`config.mk`:
```
export PLATFORM = asap7
export DESIGN_NAME = clk_gen_multi
export DESIGN_NICKNAME = d
export VERILOG_FILES = /design/src/rtl/clk_gen_multi.sv
export SDC_FILE = /design/constraint.sdc
export NUM_CORES = 1
export LEC_CHECK = 0
export BUFFER_PORTS_ARGS = -buffer_cell BUFx4_ASAP7_75t_R
export CAP_MARGIN = 10
export CORE_MARGIN = 3
export CORE_UTILIZATION = 55
export CORNER = TC
export CTS_CLUSTER_SIZE = 14
export DETAILED_ROUTE_END_ITERATION = 7
export GPL_ROUTABILITY_DRIVEN = 0
export HOLD_SLACK_MARGIN = 6.0
export PLACE_DENSITY = 0.84
export SLEW_MARGIN = 25
export SYNTH_ARGS = -nofsm -noshare
export SYNTH_HDL_FRONTEND = slang
export SYNTH_SLANG_ARGS = --single-unit
export TNS_END_PERCENT = 50
```
`constraint.sdc`:
```
# times in ps, capacitances in fF
create_clock -name i_sys_clk -period 430 [get_ports i_sys_clk]
set_clock_uncertainty 10 [all_clocks]
set_input_delay 64.5 -clock i_sys_clk [delete_from_list [all_inputs] [get_ports i_sys_clk]]
set_output_delay 64.5 -clock i_sys_clk [all_outputs]
set_load 0.5 [all_outputs]
```
`src/rtl/clk_gen_multi.sv`:
```
// rtl/clk_gen_multi.sv - multi-channel integer clock divider with shared lock sequencing
// Channels only run in ST_LOCKED, so every channel restarts phase-aligned after each (re)lock.
module clk_gen_multi #(
  parameter int NUM_CH      = 3,
  parameter int DIV_W       = 8,
  parameter int DIV_INIT    = 5,
  parameter int LOCK_CYCLES = 16
) (
  input  logic                    i_sys_clk,
  input  logic                    i_rst_n,
  input  logic [NUM_CH*DIV_W-1:0] i_div_cfg,
  input  logic                    i_cfg_load,
  input  logic [NUM_CH-1:0]       i_ch_en,
  output logic [NUM_CH-1:0]       o_clk_out,
  output logic [NUM_CH-1:0]       o_clk_en,
  output logic                    o_locked
);

  localparam int               LCW       = (LOCK_CYCLES > 1) ? $clog2(LOCK_CYCLES) : 1;
  localparam logic [LCW-1:0]   LOCK_LAST = LCW'(LOCK_CYCLES - 1);
  localparam logic [DIV_W-1:0] DIV_RST   = DIV_W'(DIV_INIT);

  typedef enum logic [1:0] {
    ST_RESET   = 2'd0,
    ST_LOCKING = 2'd1,
    ST_LOCKED  = 2'd2
  } state_e;

  state_e             state_q, state_d;
  logic [LCW-1:0]     lock_cnt_q, lock_cnt_d;
  logic [DIV_W-1:0]   shadow_q [NUM_CH];
  logic [DIV_W-1:0]   shadow_d [NUM_CH];
  logic [DIV_W-1:0]   cnt_q    [NUM_CH];
  logic [DIV_W-1:0]   cnt_d    [NUM_CH];
  logic [DIV_W-1:0]   div_eff  [NUM_CH];
  logic [DIV_W-1:0]   high_len [NUM_CH];
  logic [NUM_CH-1:0]  run_q, run_d;
  logic [NUM_CH-1:0]  clk_out_q, clk_out_d;
  logic [NUM_CH-1:0]  clk_en_q, clk_en_d;
  logic               locked_q, locked_d;

  always_comb begin
    state_d    = state_q;
    lock_cnt_d = lock_cnt_q;
    for (int k = 0; k < NUM_CH; k++) begin
      shadow_d[k] = shadow_q[k];
    end
    case (state_q)
      ST_RESET: begin
        state_d    = ST_LOCKING;
        lock_cnt_d = '0;
      end
      ST_LOCKING: begin
        if (lock_cnt_q == LOCK_LAST) begin
          state_d = ST_LOCKED;
        end else begin
          lock_cnt_d = lock_cnt_q + LCW'(1);
        end
      end
      ST_LOCKED: begin
        state_d = ST_LOCKED;
      end
      default: begin
        state_d = ST_RESET;
      end
    endcase
    // A reload always wins: capture, restart the settle count, stop every channel.
    if (i_cfg_load && (state_q != ST_RESET)) begin
      for (int k = 0; k < NUM_CH; k++) begin
        shadow_d[k] = i_div_cfg[k*DIV_W +: DIV_W];
      end
      lock_cnt_d = '0;
      state_d    = ST_LOCKING;
    end
  end

  always_comb begin
    locked_d = (state_d == ST_LOCKED);
    for (int k = 0; k < NUM_CH; k++) begin
      div_eff[k]  = (shadow_q[k] < DIV_W'(2)) ? DIV_W'(2) : shadow_q[k];
      high_len[k] = (div_eff[k] >> 1) + DIV_W'(div_eff[k][0]);
      run_d[k]    = locked_d && i_ch_en[k];
      cnt_d[k]    = '0;
      // A channel that was idle last cycle starts at phase 0 on this edge.
      if (run_d[k] && run_q[k]) begin
        cnt_d[k] = (cnt_q[k] == div_eff[k] - DIV_W'(1)) ? '0 : cnt_q[k] + DIV_W'(1);
      end
      clk_out_d[k] = run_d[k] && (cnt_d[k] < high_len[k]);
      clk_en_d[k]  = run_d[k] && (cnt_d[k] == '0);
    end
  end

  always_ff @(posedge i_sys_clk or negedge i_rst_n) begin
    if (!i_rst_n) begin
      state_q    <= ST_RESET;
      lock_cnt_q <= '0;
      run_q      <= '0;
      clk_out_q  <= '0;
      clk_en_q   <= '0;
      locked_q   <= 1'b0;
      for (int k = 0; k < NUM_CH; k++) begin
        shadow_q[k] <= DIV_RST;
        cnt_q[k]    <= '0;
      end
    end else begin
      state_q    <= state_d;
      lock_cnt_q <= lock_cnt_d;
      run_q      <= run_d;
      clk_out_q  <= clk_out_d;
      clk_en_q   <= clk_en_d;
      locked_q   <= locked_d;
      for (int k = 0; k < NUM_CH; k++) begin
        shadow_q[k] <= shadow_d[k];
        cnt_q[k]    <= cnt_d[k];
      end
    end
  end

  assign o_clk_out = clk_out_q;
  assign o_clk_en  = clk_en_q;
  assign o_locked  = locked_q;

endmodule

```
`asap7_excerpts/config.mk`:
```
# From asap7/config.mk (excerpt)
# A value set with ?= is a default, which the design's own settings replace.
export DONT_USE_CELLS          = *x1p*_ASAP7* *xp*_ASAP7*
export DONT_USE_CELLS          += SDF* ICG*
export IO_PLACER_H             ?= M4
export IO_PLACER_V             ?= M5
export PLACE_DENSITY ?= 0.60
export MIN_ROUTING_LAYER       ?= M2
export MIN_CLK_ROUTING_LAYER   ?= M4
export MAX_ROUTING_LAYER       ?= M7
```
`asap7_excerpts/tech.lef`:
```
# From asap7/lef/asap7_tech_1x_201209.lef (excerpt)
LAYER M2
  TYPE ROUTING ;
  DIRECTION HORIZONTAL ;
  WIDTH 0.018 ;
  PITCH 0.045 0.036 ;
END M2
LAYER M3
  TYPE ROUTING ;
  DIRECTION VERTICAL ;
  PITCH 0.036 ;
  WIDTH 0.018 ;
END M3
LAYER M4
  TYPE ROUTING ;
  DIRECTION HORIZONTAL ;
  PITCH 0.048 ;
  WIDTH 0.024 ;
END M4
LAYER M5
  TYPE ROUTING ;
  DIRECTION VERTICAL ;
  PITCH 0.048 ;
  WIDTH 0.024 ;
END M5
LAYER M6
  TYPE ROUTING ;
  DIRECTION HORIZONTAL ;
  PITCH 0.064 ;
  WIDTH 0.032 ;
END M6
LAYER M7
  TYPE ROUTING ;
  DIRECTION VERTICAL ;
  PITCH 0.064 ;
  WIDTH 0.032 ;
  TYPE ROUTING ;
  DIRECTION VERTICAL ;
END M7
# From asap7/lef/asap7sc7p5t_28_R_1x_220121a.lef (excerpt)
SITE asap7sc7p5t
  CLASS CORE ;
  SIZE 0.054 BY 0.270 ;
END asap7sc7p5t
```
`asap7_excerpts/setRC.tcl`:
```
# From asap7/setRC.tcl (excerpt)
# Resistance in kohm and capacitance in fF, per um of wire. Final timing uses extracted values instead.
set_layer_rc -layer M2 -resistance 4.62311E-02 -capacitance 1.84542E-01
set_layer_rc -layer M3 -resistance 3.63251E-02 -capacitance 1.53955E-01
set_layer_rc -layer M4 -resistance 2.03083E-02 -capacitance 1.89434E-01
set_layer_rc -layer M5 -resistance 1.93005E-02 -capacitance 1.71593E-01
set_layer_rc -layer M6 -resistance 1.18619E-02 -capacitance 1.76146E-01
set_layer_rc -layer M7 -resistance 1.25311E-02 -capacitance 1.47030E-01
set_wire_rc -signal -resistance 3.23151E-02 -capacitance 1.73323E-01
set_wire_rc -clock -resistance 5.13971E-02 -capacitance 1.44549E-01
```
`asap7_excerpts/cells.lib`:
```
/* Parts of the Liberty data used for synthesis and timing (excerpt, values as in the source).
   Cells: for some kinds of gate, the type with the most total area after synthesis of the first
   run. It also covers part of the worst setup path after synthesis of the first run. Delay tables
   are given for some arcs of that path, cut to the rows and columns near its slews and loads. Where
   several tables fit an arc's edges, the slowest sets its delay; tables that set no delay on this
   path are left out. Further tables are examples, with their first few index points only. Units and
   nominal conditions, the same in each file, are given once. Other cells, attributes and tables are
   omitted. */
/* asap7/lib/NLDM/asap7sc7p5t_AO_RVT_TT_nldm_211120.lib.gz */
library (asap7sc7p5t_AO_RVT_TT_nldm_211120) {
  delay_model : table_lookup;
  capacitive_load_unit (1,ff);
  leakage_power_unit : "1pW";
  time_unit : "1ps";
  voltage_unit : "1V";
  nom_temperature : 25;
  nom_voltage : 0.7;
  operating_conditions (PVT_0P7V_25C) {
    process : 1;
    temperature : 25;
    voltage : 0.7;
  }
  cell (AO21x1_ASAP7_75t_R) {
    area : 0.08748;
    leakage_power () {
      value : 121.333;
    }
    pin (Y) {
      direction : output;
      function : "(A1 * A2) + (B)";
    }
    pin (A1) {
      direction : input;
      capacitance : 0.556025;
      rise_capacitance : 0.556025;
      fall_capacitance : 0.547479;
    }
    pin (A2) {
      direction : input;
      capacitance : 0.57002;
      rise_capacitance : 0.57002;
      fall_capacitance : 0.56961;
    }
    pin (B) {
      direction : input;
      capacitance : 0.570737;
      rise_capacitance : 0.56451;
      fall_capacitance : 0.570737;
    }
  }
}
/* asap7/lib/NLDM/asap7sc7p5t_INVBUF_RVT_TT_nldm_220122.lib.gz */
library (asap7sc7p5t_INVBUF_RVT_TT_nldm_211120) {
  lu_table_template (delay_template_7x7_x1) {
    variable_1 : input_net_transition;
    variable_2 : total_output_net_capacitance;
  }
  cell (BUFx6f_ASAP7_75t_R) {
    area : 0.1458;
    pin (Y) {
      direction : output;
      function : "A";
      timing () {
        related_pin : "A";
        timing_sense : positive_unate;
        timing_type : combinational;
        cell_fall (delay_template_7x7_x1) {
          index_1 ("10, 20, 40");
          index_2 ("2.88, 5.76");
          values ( \
            "17.6858, 19.9362", \
            "21.2604, 23.4789", \
            "27.2737, 29.6023" \
          );
        }
      }
    }
    pin (A) {
      direction : input;
      capacitance : 1.20287;
      rise_capacitance : 1.20169;
      fall_capacitance : 1.20287;
    }
  }
}
/* asap7/lib/NLDM/asap7sc7p5t_OA_RVT_TT_nldm_211120.lib.gz */
library (asap7sc7p5t_OA_RVT_TT_nldm_211120) {
  lu_table_template (delay_template_7x7_x1) {
    variable_1 : input_net_transition;
    variable_2 : total_output_net_capacitance;
  }
  cell (OA31x2_ASAP7_75t_R) {
    area : 0.2187;
    pin (Y) {
      direction : output;
      function : "(A1 * B1) + (A2 * B1) + (A3 * B1)";
      timing () {
        related_pin : "A3";
        timing_sense : positive_unate;
        timing_type : combinational;
        cell_fall (delay_template_7x7_x1) {
          index_1 ("10, 20, 40");
          index_2 ("2.88, 5.76, 11.52");
          values ( \
            "28.4735, 34.2911, 44.4402", \
            "31.3022, 37.1234, 47.2792", \
            "36.5482, 42.4222, 52.6287" \
          );
        }
      }
    }
    pin (A1) {
      direction : input;
      capacitance : 0.881756;
      rise_capacitance : 0.865563;
      fall_capacitance : 0.881756;
    }
    pin (A2) {
      direction : input;
      capacitance : 0.886317;
      rise_capacitance : 0.871746;
      fall_capacitance : 0.886317;
    }
    pin (A3) {
      direction : input;
      capacitance : 1.06364;
      rise_capacitance : 1.06364;
      fall_capacitance : 1.06217;
    }
    pin (B1) {
      direction : input;
      capacitance : 0.5018;
      rise_capacitance : 0.5018;
      fall_capacitance : 0.494049;
    }
  }
}
/* asap7/lib/NLDM/asap7sc7p5t_SEQ_RVT_TT_nldm_220123.lib */
library (asap7sc7p5t_SEQ_RVT_TT_nldm_220123) {
  lu_table_template (delay_template_7x7) {
    variable_1 : input_net_transition;
    variable_2 : total_output_net_capacitance;
  }
  power_lut_template (passive_power_template_7x1) {
    variable_1 : input_transition_time;
  }
  cell (DFFASRHQNx1_ASAP7_75t_R) {
    area : 0.37908;
    leakage_power () {
      value : 288.555;
    }
    pin (QN) {
      direction : output;
      function : "IQN";
      timing () {
        related_pin : "CLK";
        timing_sense : non_unate;
        timing_type : rising_edge;
        cell_rise (delay_template_7x7) {
          index_1 ("5, 10");
          index_2 ("2.88, 5.76");
          values ( \
            "65.0016, 79.1087", \
            "66.7304, 80.8384" \
          );
        }
      }
    }
    pin (CLK) {
      direction : input;
      capacitance : 0.462899;
      rise_capacitance : 0.462899;
      fall_capacitance : 0.461096;
      internal_power () {
        when : "(!D * !RESETN * !SETN * !QN)";
        rise_power (passive_power_template_7x1) {
          index_1 ("5, 10");
          values ( \
            "0.267014, 0.264108" \
          );
        }
      }
    }
    pin (D) {
      direction : input;
      capacitance : 0.561679;
      rise_capacitance : 0.561679;
      fall_capacitance : 0.558755;
    }
    pin (RESETN) {
      direction : input;
      capacitance : 0.73979;
      rise_capacitance : 0.73979;
      fall_capacitance : 0.737324;
    }
    pin (SETN) {
      direction : input;
      capacitance : 1.07945;
      rise_capacitance : 1.07724;
      fall_capacitance : 1.07945;
    }
    ff (IQN,IQNN) {
      clear : "!SETN";
      clocked_on : "CLK";
      next_state : "!D";
      preset : "!RESETN";
    }
  }
}
/* asap7/lib/NLDM/asap7sc7p5t_SIMPLE_RVT_TT_nldm_211120.lib.gz */
library (asap7sc7p5t_SIMPLE_RVT_TT_nldm_211120) {
  lu_table_template (delay_template_7x7_x1) {
    variable_1 : input_net_transition;
    variable_2 : total_output_net_capacitance;
  }
  power_lut_template (power_template_7x7_x1) {
    variable_1 : input_transition_time;
    variable_2 : total_output_net_capacitance;
  }
  cell (AND3x1_ASAP7_75t_R) {
    area : 0.08748;
    pin (Y) {
      direction : output;
      function : "(A * B * C)";
      timing () {
        related_pin : "A";
        timing_sense : positive_unate;
        timing_type : combinational;
        cell_fall (delay_template_7x7_x1) {
          index_1 ("10, 20");
          index_2 ("0.72, 1.44");
          values ( \
            "15.6351, 18.288", \
            "18.9512, 21.6271" \
          );
        }
      }
    }
    pin (A) {
      direction : input;
      capacitance : 0.589755;
      rise_capacitance : 0.589102;
      fall_capacitance : 0.589755;
    }
    pin (B) {
      direction : input;
      capacitance : 0.553015;
      rise_capacitance : 0.553015;
      fall_capacitance : 0.541101;
    }
    pin (C) {
      direction : input;
      capacitance : 0.55229;
      rise_capacitance : 0.55229;
      fall_capacitance : 0.539277;
    }
  }
  cell (NOR2x1_ASAP7_75t_R) {
    area : 0.08748;
    pin (Y) {
      direction : output;
      function : "(!A * !B)";
      timing () {
        related_pin : "B";
        timing_sense : negative_unate;
        timing_type : combinational;
        cell_rise (delay_template_7x7_x1) {
          index_1 ("5, 10, 20, 40");
          index_2 ("0.72, 1.44");
          values ( \
            "8.21993, 11.1629", \
            "9.71345, 12.7294", \
            "12.2779, 15.8252", \
            "15.6756, 20.4139" \
          );
        }
      }
    }
    pin (A) {
      direction : input;
      capacitance : 1.00136;
      rise_capacitance : 0.963743;
      fall_capacitance : 1.00136;
    }
    pin (B) {
      direction : input;
      capacitance : 1.01718;
      rise_capacitance : 1.01718;
      fall_capacitance : 1.01471;
    }
  }
  cell (OR5x1_ASAP7_75t_R) {
    area : 0.11664;
    pin (Y) {
      direction : output;
      function : "(A) + (B) + (C) + (D) + (E)";
      timing () {
        related_pin : "E";
        timing_sense : positive_unate;
        timing_type : combinational;
        cell_fall (delay_template_7x7_x1) {
          index_1 ("5, 10, 20, 40");
          index_2 ("0.72, 1.44");
          values ( \
            "45.4282, 49.9858", \
            "46.5301, 51.051", \
            "48.4148, 52.9409", \
            "51.6454, 56.1852" \
          );
        }
      }
    }
    pin (A) {
      direction : input;
      capacitance : 0.516661;
      rise_capacitance : 0.516661;
      fall_capacitance : 0.515297;
    }
    pin (B) {
      direction : input;
      capacitance : 0.469667;
      rise_capacitance : 0.458156;
      fall_capacitance : 0.469667;
    }
    pin (C) {
      direction : input;
      capacitance : 0.468006;
      rise_capacitance : 0.456165;
      fall_capacitance : 0.468006;
    }
    pin (D) {
      direction : input;
      capacitance : 0.468636;
      rise_capacitance : 0.457041;
      fall_capacitance : 0.468636;
    }
    pin (E) {
      direction : input;
      capacitance : 0.505944;
      rise_capacitance : 0.493509;
      fall_capacitance : 0.505944;
    }
  }
  cell (XNOR2x2_ASAP7_75t_R) {
    area : 0.16038;
    leakage_power () {
      value : 236.537;
    }
    pin (Y) {
      direction : output;
      function : "(A * B) + (!A * !B)";
      timing () {
        related_pin : "B";
        timing_sense : negative_unate;
        timing_type : combinational;
        when : "!A";
        cell_fall (delay_template_7x7_x1) {
          index_1 ("20, 40");
          index_2 ("1.44, 2.88, 5.76");
          values ( \
            "38.2382, 41.883, 47.8217", \
            "42.1618, 45.8018, 51.7357" \
          );
        }
      }
      internal_power () {
        related_pin : "B";
        when : "!A";
        rise_power (power_template_7x7_x1) {
          index_1 ("5, 10, 20");
          index_2 ("1.44, 2.88, 5.76");
          values ( \
            "0.489691, 0.497529, 0.505231", \
            "0.485732, 0.493245, 0.500665", \
            "0.479902, 0.487415, 0.495257" \
          );
        }
      }
    }
    pin (A) {
      direction : input;
      capacitance : 0.972655;
      rise_capacitance : 0.968393;
      fall_capacitance : 0.972655;
    }
    pin (B) {
      direction : input;
      capacitance : 0.940348;
      rise_capacitance : 0.940348;
      fall_capacitance : 0.83577;
    }
  }
}
```
# Use of the excerpt's cells after synthesis of the first run
# lib_cell n total_area_um2
set synth_cells_by_type {}
lappend synth_cells_by_type {DFFASRHQNx1 63 23.882}
lappend synth_cells_by_type {XNOR2x2 34 5.453}
lappend synth_cells_by_type {AO21x1 52 4.549}
lappend synth_cells_by_type {NOR2x1 40 3.499}
lappend synth_cells_by_type {AND3x1 18 1.575}
lappend synth_cells_by_type {BUFx6f 5 0.729}
lappend synth_cells_by_type {OR5x1 4 0.467}
lappend synth_cells_by_type {OA31x2 2 0.437}
lappend synth_cells_by_type {{other types (38)} 294 29.670}
lappend synth_cells_by_type {total 512 70.261}

# Cell delays on the worst setup path before layout of the first run
# OpenSTA, ideal clock, no wires.
dict set report synth_path_start {
  path_kind {flip-flop to flip-flop}
  launch_clock_arrival_ps 0.0
}
# lib_cell arc edge_in_out input_slew_ps fanout load_fF cell_delay_ps
set synth_path_arcs {}
lappend synth_path_arcs {DFFASRHQNx1 CLK->QN rise->rise 0.0 6 4.63 71.9}
lappend synth_path_arcs {AND4x2 C->Y rise->rise 53.9 7 4.39 52.7}
lappend synth_path_arcs {AND4x1 C->Y rise->rise 30.4 2 1.50 38.2}
lappend synth_path_arcs {XNOR2x2 B->Y rise->fall 21.6 1 0.49 36.1}
lappend synth_path_arcs {OA211x2 A1->Y fall->fall 8.8 1 1.06 31.6}
lappend synth_path_arcs {OA31x2 A3->Y fall->fall 14.3 6 3.28 30.5}
lappend synth_path_arcs {AND3x1 A->Y fall->fall 19.6 1 1.20 20.6}
lappend synth_path_arcs {BUFx6f A->Y fall->fall 11.8 4 2.48 18.0}
lappend synth_path_arcs {OR4x1 B->Y fall->fall 7.5 1 0.51 33.6}
lappend synth_path_arcs {OR5x1 E->Y fall->fall 12.5 1 1.01 48.9}
lappend synth_path_arcs {NOR2x1 B->Y fall->rise 18.4 1 0.56 11.1}
dict set report synth_capture {
  arrival_time_ps 393.1
  required_ps 398.3
  setup_slack_ps 5.2
}

==> impl_metrics.csv, run 1 <==
group,metric,value,unit
floorplanning,die_h,17.3,µm
timing,setup-tns-final,0,ps
cts,numCtsBuffers,9,
worst_setup_path,arrival,453,ps
synthesis,ys_async_sr_fraction,100,%
cts,h-tree-depth,3,
timing,tightest_slew,186,ps
power,p_total,0.379,mW
synthesis,ys_ff_latch,63,
power,net-switching-power,0.124,mW
final_layout,nNetsFinal,651,
route,wire_per_inst,1.86,µm
cts,clockRootBuffer,"BUFx4",
floorplanning,core_area,121,µm²
floorplanning,dieArea,299,µm²
route,num_vias,4798,
final_layout,fin_area,80.9,µm²
placed_design,io_buffer_count,36,
global_routing,grt_use_total,5.31,%
route,m4_length,132,µm
timing,fin_ws,11.6,ps
synthesis,synth_area,70.3,µm²
worst_setup_path,crit_required,465,ps
floorplanning,die_w,17.3,µm
route,drt_pass1_iterations,4,
cts,cts_repair_resize_count,0,
final_layout,seq_area,23.9,µm²
placed_design,place_hpwl,1040,µm
timing,grt_setup_unrepaired,"false",
timing,finalCritPeriodShare,97.3,%
final_layout,n_fill_cell,601,
synthesis,ys_types,46,
floorplanning,rows,40,
cts,cts_max_path_buffers,2,
synthesis,synth.avg_cell_area,0.137,µm²
final_layout,final_cell_count_no_fill,706,
cts,clkLatencyLatePin,63,ps
power,p_sw_share,32.8,%
cts,cts_tree,"built",
worst_setup_path,crit_type,"reg2reg",
synthesis,synth_seq_area_share,34.0,%
worst_hold_path,min_path_type,"in2async",
synthesis,syn-instance-count,512,
route,route.detailed.drc,0,
power,vdd_drop_max,3240,µV
synthesis,ys.flop_type,"DFFASRHQNx1",
route,m2Wirelength,430,µm
power,intPower,0.255,mW
route,drt_iter0_drc,96,
final_layout,syn_to_final_growth,15.1,%
cts,hold_buffers,0,
power,comb_power_share,29.3,%
worst_setup_path,start_kind,"flip-flop",
timing,relSlewSlack,41.7,%
timing,clock.fmax,2390,MHz
power,power.leakage,62.0,nW
route,wl_m3,704,µm
floorplanning,io_pins,37,
cts,postCtsSetupRepairBufs,0,
placed_design,place_area,79.0,µm²
timing,timing.hold.ws,9.02,ps
route,postRouteAntennaNets,0,
synthesis,synth_top_cell_by_area,"DFFASRHQNx1",
flow_run,cap_violations,0,
route,vias_per_cell,6.80,
power,powerDensity,4690,nW/µm²
power,p_seq_share,33.1,%
synthesis,yosysWarnings,1,
synthesis,synth_top_area_share,34.0,%
final_layout,utilization,66.7,%
timing,hold_viol_final,0,
cts,clkTransAtPathRegs,21,ps
timing,drv_slew,0,
outcome,status,"completed",
timing,min_period,418,ps
placed_design,preCtsSetupSlack,13.4,ps
power,p_clk_share,37.6,%
global_routing,grt_pass1_vias,4544,
global_routing,overflow,0,
floorplanning,initial_utilization,57.9,%
cts,cts.sinks,63,
timing,setup_violations,0,
worst_setup_path,endpoint_kind,"flip-flop",
global_routing,grt_max_degree,64,
synthesis,yosysMostFrequentCell,"DFFASRHQNx1",
final_layout,drive_gt1_share,36.3,%
final_layout,multi_input_area,41.1,µm²
synthesis,synthTopCellsByArea,"DFFASRHQNx1 34%, XNOR2x2 7.8%, AO21x1 6.5%",
synthesis,ys_top_cells_by_count,"63 x DFFASRHQNx1, 52 x AO21x1, 40 x NOR2x1",
final_layout,n_antenna_cell,0,
placed_design,dp_cells,690,
worst_setup_path,cp_max_fo,7,
route,wirelength,1310,µm
global_routing,grt_pass1_wl,2130,µm
## area by class of cell
| cell class | count | area share (%) |
|---|---|---|
| tie cells | 63 | 3.41 |
| clock inverters | 1 | 0.0901 |
| multi-input cells | 371 | 50.8 |
| inverters | 38 | 2.11 |
| repair buffers | 75 | 8.91 |
| well taps | 80 | 2.88 |
| flip-flops and latches | 63 | 29.5 |
| clock buffers | 15 | 2.29 |
## registers in the layout, summed over array words and instances, names as in the netlist
signal / cells
cnt_q: 24
shadow_q: 24
lock_cnt_q: 4
o_clk_en: 3
o_clk_out: 3
run_q: 3
o_locked: 1
state_q: 1
## cells in the final DEF, fill, tap and decap left out, types with 2 or more instances in the layout
master	count
DFFASRHQNx1	63
TIEHIx1	63
AO21x1	52
BUFx4	45
NOR2x1	40
BUFx3	37
INVx1	36
XNOR2x2	34
AND2x2	25
NAND2x1	25
OAI21x1	24
OR3x1	22
XOR2x2	20
AND3x1	18
OR2x2	18
OA21x2	14
OR4x1	12
AOI21x1	10
AOI211x1	7
OA211x2	6
NAND3x1	4
AND4x1	4
OR5x1	4
OA22x2	4
NOR3x1	3
AO221x1	3
BUFx10	3
AND4x2	2
XNOR2x1	2
OA31x2	2
INVx3	2
AND5x1	2
AO32x1	2
MAJx2	2
BUFx2	2
BUFx6f	2
## power by group through the flow
stage / combinational, mW / sequential (mW) / clock, mW
floorplan: 0.0931 / 0.127 / 0
global placement: 0.109 / 0.129 / 0
detailed placement: 0.111 / 0.129 / 0
CTS: 0.111 / 0.125 / 0.144
global route: 0.117 / 0.126 / 0.150
finish: 0.111 / 0.125 / 0.142
## path summary, 6_finish.rpt
| kind | startpoint | depth (start not counted) | slack [ps] | endpoint |
|---|---|---|---|---|
| setup reg to reg | shadow_q[9] | 10 | 12 | o_clk_en[1] |
| hold reg to reg | lock_cnt_q[0] | 2 | 64 | lock_cnt_q[0] |
| max in group asynchronous | i_rst_n | 1 | 299 | shadow_q[10] |
| min in group i_sys_clk | i_div_cfg[17] | 2 | 18 | shadow_q[1] |
| setup / recovery | shadow_q[9] | 10 | 12 | o_clk_en[1] |
| hold / removal | i_rst_n | 1 | 9 | lock_cnt_q[3] |
## metal layers
metal	up-vias	track usage [%]	part of all wire (%)
M5	0	1.84	3.5
M4	37	2.19	10
M7	-	0	0
M1	1887	-	-
M3	247	11.6	54
M6	0	0	0
M2	2627	10.0	33
## critical path, cell delays in order, from the launching register on
cell         delay, ps
DFFASRHQNx1         79
BUFx3               36
XOR2x2              36
AO21x1              18
XOR2x2              27
OR4x1               34
OA31x2              33
AND2x2              26
OR4x1               39
OR5x1               51
NOR2x1              12
## cells by family after synthesis
family                     share of synthesized area (%)
and+or+nand+nor                                     24.4
other                                             0.0623
buffers and inverters                               7.49
xor gates and xnor gates                            12.8
adders and majority gates                          0.374
DFF                                                 34.0
AOI/OAI and AO/OA                                   20.8
No activity file was read; power rests on OpenSTA's default activity.
==> inputs of run 2 (changes only) <==
--- a/config.mk
+++ b/config.mk
@@ -7,6 +7,7 @@
 export LEC_CHECK = 0
 export BUFFER_PORTS_ARGS = -buffer_cell BUFx4_ASAP7_75t_R
 export CAP_MARGIN = 10
+export CORE_ASPECT_RATIO = 0.75
 export CORE_MARGIN = 3
 export CORE_UTILIZATION = 55
 export CORNER = TC
==> run 2 against run 1 <==
  * Clock power about the same
  * Maximum frequency about the same
  * Critical path depth unchanged
  * Total power down 0.73%
  * Final cell count down 1.8%
  * Routed wire length down 0.23%
  * Register-to-register slack about the same
  * Cell area down 0.81%
  * Combinational power about the same
==> impl_metrics.csv, run 2 (synthesis results as in run 1) <==
group,metric,value,unit
global_routing,grt_use_total,5.29,%
worst_hold_path,min_path_type,"in2async",
cts,postCtsSetupRepairBufs,0,
power,powerDensity,4690,nW/µm²
final_layout,nNetsFinal,648,
floorplanning,dieArea,301,µm²
final_layout,final_cell_count_no_fill,693,
route,drt_iter0_drc,123,
cts,clkTransAtPathRegs,24,ps
placed_design,place_hpwl,1010,µm
final_layout,multi_input_area,41.1,µm²
placed_design,dp_cells,677,
cts,cts_repair_resize_count,0,
outcome,status,"completed",
placed_design,io_buffer_count,36,
final_layout,seq_area,23.9,µm²
power,vdd_drop_max,1430,µV
timing,setup-tns-final,0,ps
flow_run,cap_violations,0,
final_layout,top_regs,"cnt_q x24, shadow_q x24, lock_cnt_q x4",
floorplanning,initial_utilization,57.1,%
cts,cts_tree,"built",
worst_setup_path,r2r-start,"shadow_q[19]",
timing,setup_violations,0,
timing,clock.fmax,2390,MHz
worst_setup_path,r2r_slack,11,ps
floorplanning,rows,35,
final_layout,n_fill_cell,631,
cts,cts_max_path_buffers,2,
final_layout,n_antenna_cell,0,
route,drt_pass1_iterations,4,
cts,hold_buffers,0,
worst_setup_path,crit_required,482,ps
route,postRouteAntennaNets,0,
cts,clkLatencyLatePin,64,ps
worst_setup_path,cp_max_fo,8,
route,m2Wirelength,512,µm
cts,cts.sinks,63,
timing,hold_viol_final,0,
cts,h-tree-depth,3,
route,num_vias,4852,
final_layout,syn_to_final_growth,14.2,%
global_routing,grt_max_degree,64,
worst_setup_path,arrival,470,ps
worst_setup_path,endpoint_kind,"flip-flop",
global_routing,grt_pass1_wl,2110,µm
floorplanning,die_h,15.8,µm
worst_setup_path,start_kind,"flip-flop",
route,route.detailed.drc,0,
floorplanning,io_pins,37,
route,wirelength,1310,µm
timing,finalCritPeriodShare,97.4,%
timing,min_period,419,ps
worst_setup_path,startpoint,"shadow_q[19]",
route,vias_per_cell,7.00,
global_routing,grt_pass1_vias,4429,
route,wire_per_inst,1.89,µm
route,wl_m3,628,µm
final_layout,drive_gt1_share,36.3,%
worst_setup_path,crit_type,"reg2reg",
timing,grt_setup_unrepaired,"false",
route,top_layer,"M5",
power,power.leakage,61.2,nW
cts,clockRootBuffer,"BUFx4",
global_routing,overflow,0,
timing,drv_slew,0,
floorplanning,die_w,19.1,µm
cts,numCtsBuffers,9,
route,m4_length,126,µm
timing,tightest_slew,189,ps
final_layout,layout_common_cells,"63 x DFFASRHQNx1, 63 x TIEHIx1, 52 x AO21x1",
floorplanning,core_area,123,µm²
timing,relSlewSlack,40.9,%
run 2: cell types whose count changed in the layout (fill, tap and decap cells not counted), sizes merged:
cell | previous run | this run
BUF | 90 | 85
INV | 39 | 41
run 2: worst paths after layout:
kind / cells past startpoint / endpoint
max in group asynchronous: 1 / shadow_q[2]
max: 10 / o_clk_out[0]
min in group i_sys_clk: 2 / shadow_q[21]
min reg2reg: 2 / lock_cnt_q[0]
min: 1 / run_q[0]
max reg2reg: 10 / o_clk_out[0]
run 2: layout make-up:
class | count | area share (%)
tie cells | 63 | 3.44
clock inverters | 3 | 0.345
multi-input cells | 371 | 51.2
inverters | 38 | 2.13
clock buffers | 13 | 1.96
well taps | 70 | 2.54
flip-flops and latches | 63 | 29.8
repair buffers | 72 | 8.58
run 2: worst max-delay path: stages (launching register included):
cell and delay, ps:
DFFASRHQNx1 74, AND4x2 54, BUFx3 26, NAND2x1 10, AO32x1 30, OA211x2 40, AO21x1 47, OA22x2 39
OR2x2 23, OR5x1 43, AND4x2 20
run 2: power breakdown:
group	leakage, nW	switching [mW]	internal, mW	total, mW
registers	9.75	0.00721	0.118	0.126
logic	49.2	0.0547	0.0562	0.111
clock network	2.33	0.0692	0.0705	0.140
run 2: metal layers:
metal	up-vias	track usage, %
M1	1881	-
M2	2708	12.0
M3	219	10.1
M4	44	2.29
M5	0	1.32
M6	0	0
M7	-	0
run 2: per-stage QoR:
step / setup slack (ps) / hold WS [ps] / area (µm²) / power (mW) / util (%)
global route: 3.05 / 12.0 / 80.2 / 0.389 / 65.2
floorplan: 5.24 / 27.8 / 73.0 / 0.220 / -
finish: 11.4 / 8.95 / 80.2 / 0.376 / 65.2
detailed placement: 7.94 / 64.8 / 78.3 / 0.239 / 63.7
global placement: 15.0 / 64.1 / 78.3 / 0.237 / 63.7
CTS: 5.79 / 14.7 / 80.2 / 0.377 / 65.2
==> inputs of run 3 (changes only) <==
--- a/config.mk
+++ b/config.mk
@@ -14,6 +14,7 @@
 export CTS_CLUSTER_SIZE = 14
 export DETAILED_ROUTE_END_ITERATION = 7
 export GPL_ROUTABILITY_DRIVEN = 0
+export GPL_TIMING_DRIVEN = 0
 export HOLD_SLACK_MARGIN = 6.0
 export PLACE_DENSITY = 0.84
 export SLEW_MARGIN = 25
==> run 3 against run 2 <==
  * Clock power decreased by 12%
  * Combinational power increased by 5%
  * Via count increased by 1.4%
  * Utilization increased by 0.69 points
  * Die area unchanged
  * Non-clock buffer count increased by 10
  * Sequential power about the same
  * Cell area increased by 1.1%
  * Critical path depth increased by 1
  * Critical endpoint unchanged
  * Largest power group is now sequential cells
==> impl_metrics.csv, run 3 (synthesis results as in run 1) <==
group,metric,value,unit
timing,setup_violations,0,
placed_design,place_hpwl,1040,µm
timing,grt_setup_unrepaired,"true",
placed_design,dp_cells,680,
timing,drv_slew,0,
worst_setup_path,endpoint_kind,"flip-flop",
final_layout,final_cell_count_no_fill,703,
worst_setup_path,reg2reg_to,"o_clk_out[0]",
global_routing,grt_pass1_vias,4499,
power,powerDensity,4480,nW/µm²
final_layout,n_fill_cell,644,
worst_setup_path,cpMaxStageDelayCell,"DFFASRHQNx1",
final_layout,multi_input_area,41.3,µm²
timing,tightest_slew,171,ps
route,wl_m3,664,µm
worst_setup_path,start_kind,"flip-flop",
placed_design,preCtsSetupSlack,-19.4,ps
worst_setup_path,r2r_slack,5,ps
timing,finalCritPeriodShare,98.9,%
power,intPower,0.231,mW
floorplanning,rows,35,
floorplanning,die_h,15.8,µm
cts,cts.sinks,63,
flow_run,cap_violations,0,
power,net-switching-power,0.132,mW
cts,cts_max_path_buffers,2,
route,wirelength,1360,µm
route,m2Wirelength,498,µm
floorplanning,die_w,19.1,µm
global_routing,grt_max_degree,64,
cts,hold_buffers,0,
worst_setup_path,r2r_cells,11,
final_layout,drive_gt1_share,37.3,%
power,comb_power_share,32.1,%
power,p_total,0.363,mW
timing,hold_viol_final,0,
worst_setup_path,path_cells,"AND4x1 -> BUFx3 -> AO21x1 -> OA211x2 -> OA211x2 -> AO21x1 -> BUFx6f -> OA22x2 -> OR2x2 -> OR5x1 -> AND4x2",
floorplanning,initial_utilization,57.1,%
global_routing,grt_pass1_wl,2190,µm
final_layout,nNetsFinal,658,
power,p_sw_share,36.2,%
final_layout,seq_area,23.9,µm²
final_layout,layout_common_cells,"63 x DFFASRHQNx1, 63 x TIEHIx1, 52 x AO21x1",
cts,clkTransAtPathRegs,24,ps
floorplanning,io_pins,37,
worst_hold_path,min_path_type,"in2async",
cts,cts_tree,"built",
timing,clock.fmax,2350,MHz
worst_setup_path,cp_max_fo,10,
route,vias_per_cell,7.00,
route,drt_pass1_iterations,3,
worst_setup_path,r2r-start,"shadow_q[21]",
cts,numCtsBuffers,9,
worst_setup_path,crit_type,"reg2reg",
global_routing,grt_use_total,5.48,%
timing,relSlewSlack,46.6,%
cts,clkLatencyLatePin,63,ps
route,wire_per_inst,1.93,µm
worst_setup_path,crit_required,478,ps
route,route.detailed.drc,0,
route,postRouteAntennaNets,0,
final_layout,fin_area,81.1,µm²
cts,clockRootBuffer,"BUFx4",
placed_design,place_area,78.7,µm²
route,drt_iter0_drc,112,
outcome,status,"completed",
floorplanning,core_area,123,µm²
power,vdd_drop_max,1720,µV
worst_setup_path,critical_path.max_stage_delay,85,ps
timing,fin_ws,4.68,ps
global_routing,overflow,0,
placed_design,io_buffer_count,36,
final_layout,n_antenna_cell,0,
power,p_clk_share,33.8,%
route,m4_length,153,µm
route,num_vias,4921,
worst_setup_path,arrival,474,ps
power,power.leakage,61.9,nW
final_layout,top_regs,"cnt_q x24, shadow_q x24, lock_cnt_q x4",
cts,h-tree-depth,3,
floorplanning,dieArea,301,µm²
power,p_seq_share,34.1,%
final_layout,syn_to_final_growth,15.4,%
timing,min_period,425,ps
## run 3: how the worst max path moves through the flow
stage	start	to	cells past startpoint
2_1_floorplan	shadow_q[13]	o_clk_en[1]	10
3_3_place_gp	shadow_q[13]	o_clk_en[1]	10
3_5_place_dp	shadow_q[13]	o_clk_en[1]	10
4_1_cts	shadow_q[10]	o_clk_en[1]	10
5_1_grt	shadow_q[21]	o_clk_out[0]	11
6_report	shadow_q[21]	o_clk_out[0]	11
## run 3: critical path: cells and delay by family, from the launching register on
family / cells / cell delay [ps]
AND/OR/NAND/NOR: 4 / 117
buffers and inverters: 2 / 48
AO/OA/AOI/OAI: 5 / 158
flip-flops: 1 / 85
## run 3: area by class of cell
cell class	count	area share [%]
multi-input cells	371	50.9
flip-flops and latches	63	29.5
repair buffers	44	5.40
plain buffers	38	4.24
tie cells	63	3.40
well taps	70	2.52
inverters	38	2.10
clock buffers	12	1.53
clock inverters	4	0.450
## run 3: what timing repair did
action	CTS	global route
endpoints found under the hold margin	0	0
resized for setup	0	3
endpoints found under the setup margin	2	4
setup buffers	6	2
pin swaps	5	1
## run 3: stage by stage
step | setup TNS [ps] | utilization, % | hold slack [ps]
after floorplan | 0 | - | 27.8
final | 0 | 65.9 | 11.3
after CTS | 0 | 65.6 | 14.4
after global placement | -14.9 | 64.0 | 59.1
after detailed placement | -23.7 | 64.0 | 60.4
after global routing | -10.4 | 65.9 | 11.7
## run 3: layer usage
| metal | track usage, % | part of all wire [%] | up-vias |
|---|---|---|---|
| M6 | 0 | 0 | 0 |
| M1 | - | - | 1901 |
| M4 | 1.97 | 11 | 34 |
| M2 | 12.4 | 37 | 2715 |
| M3 | 10.7 | 49 | 271 |
| M5 | 1.53 | 3.2 | 0 |
| M7 | 0 | 0 | - |
## run 3: power by group through the flow
stage	Sequential, mW	Combinational (mW)	Clock (mW)
2_1_floorplan	0.127	0.0931	0
3_3_place_gp	0.127	0.110	0
3_5_place_dp	0.127	0.112	0
4_1_cts	0.124	0.115	0.125
5_1_grt	0.124	0.122	0.131
6_report	0.124	0.117	0.123
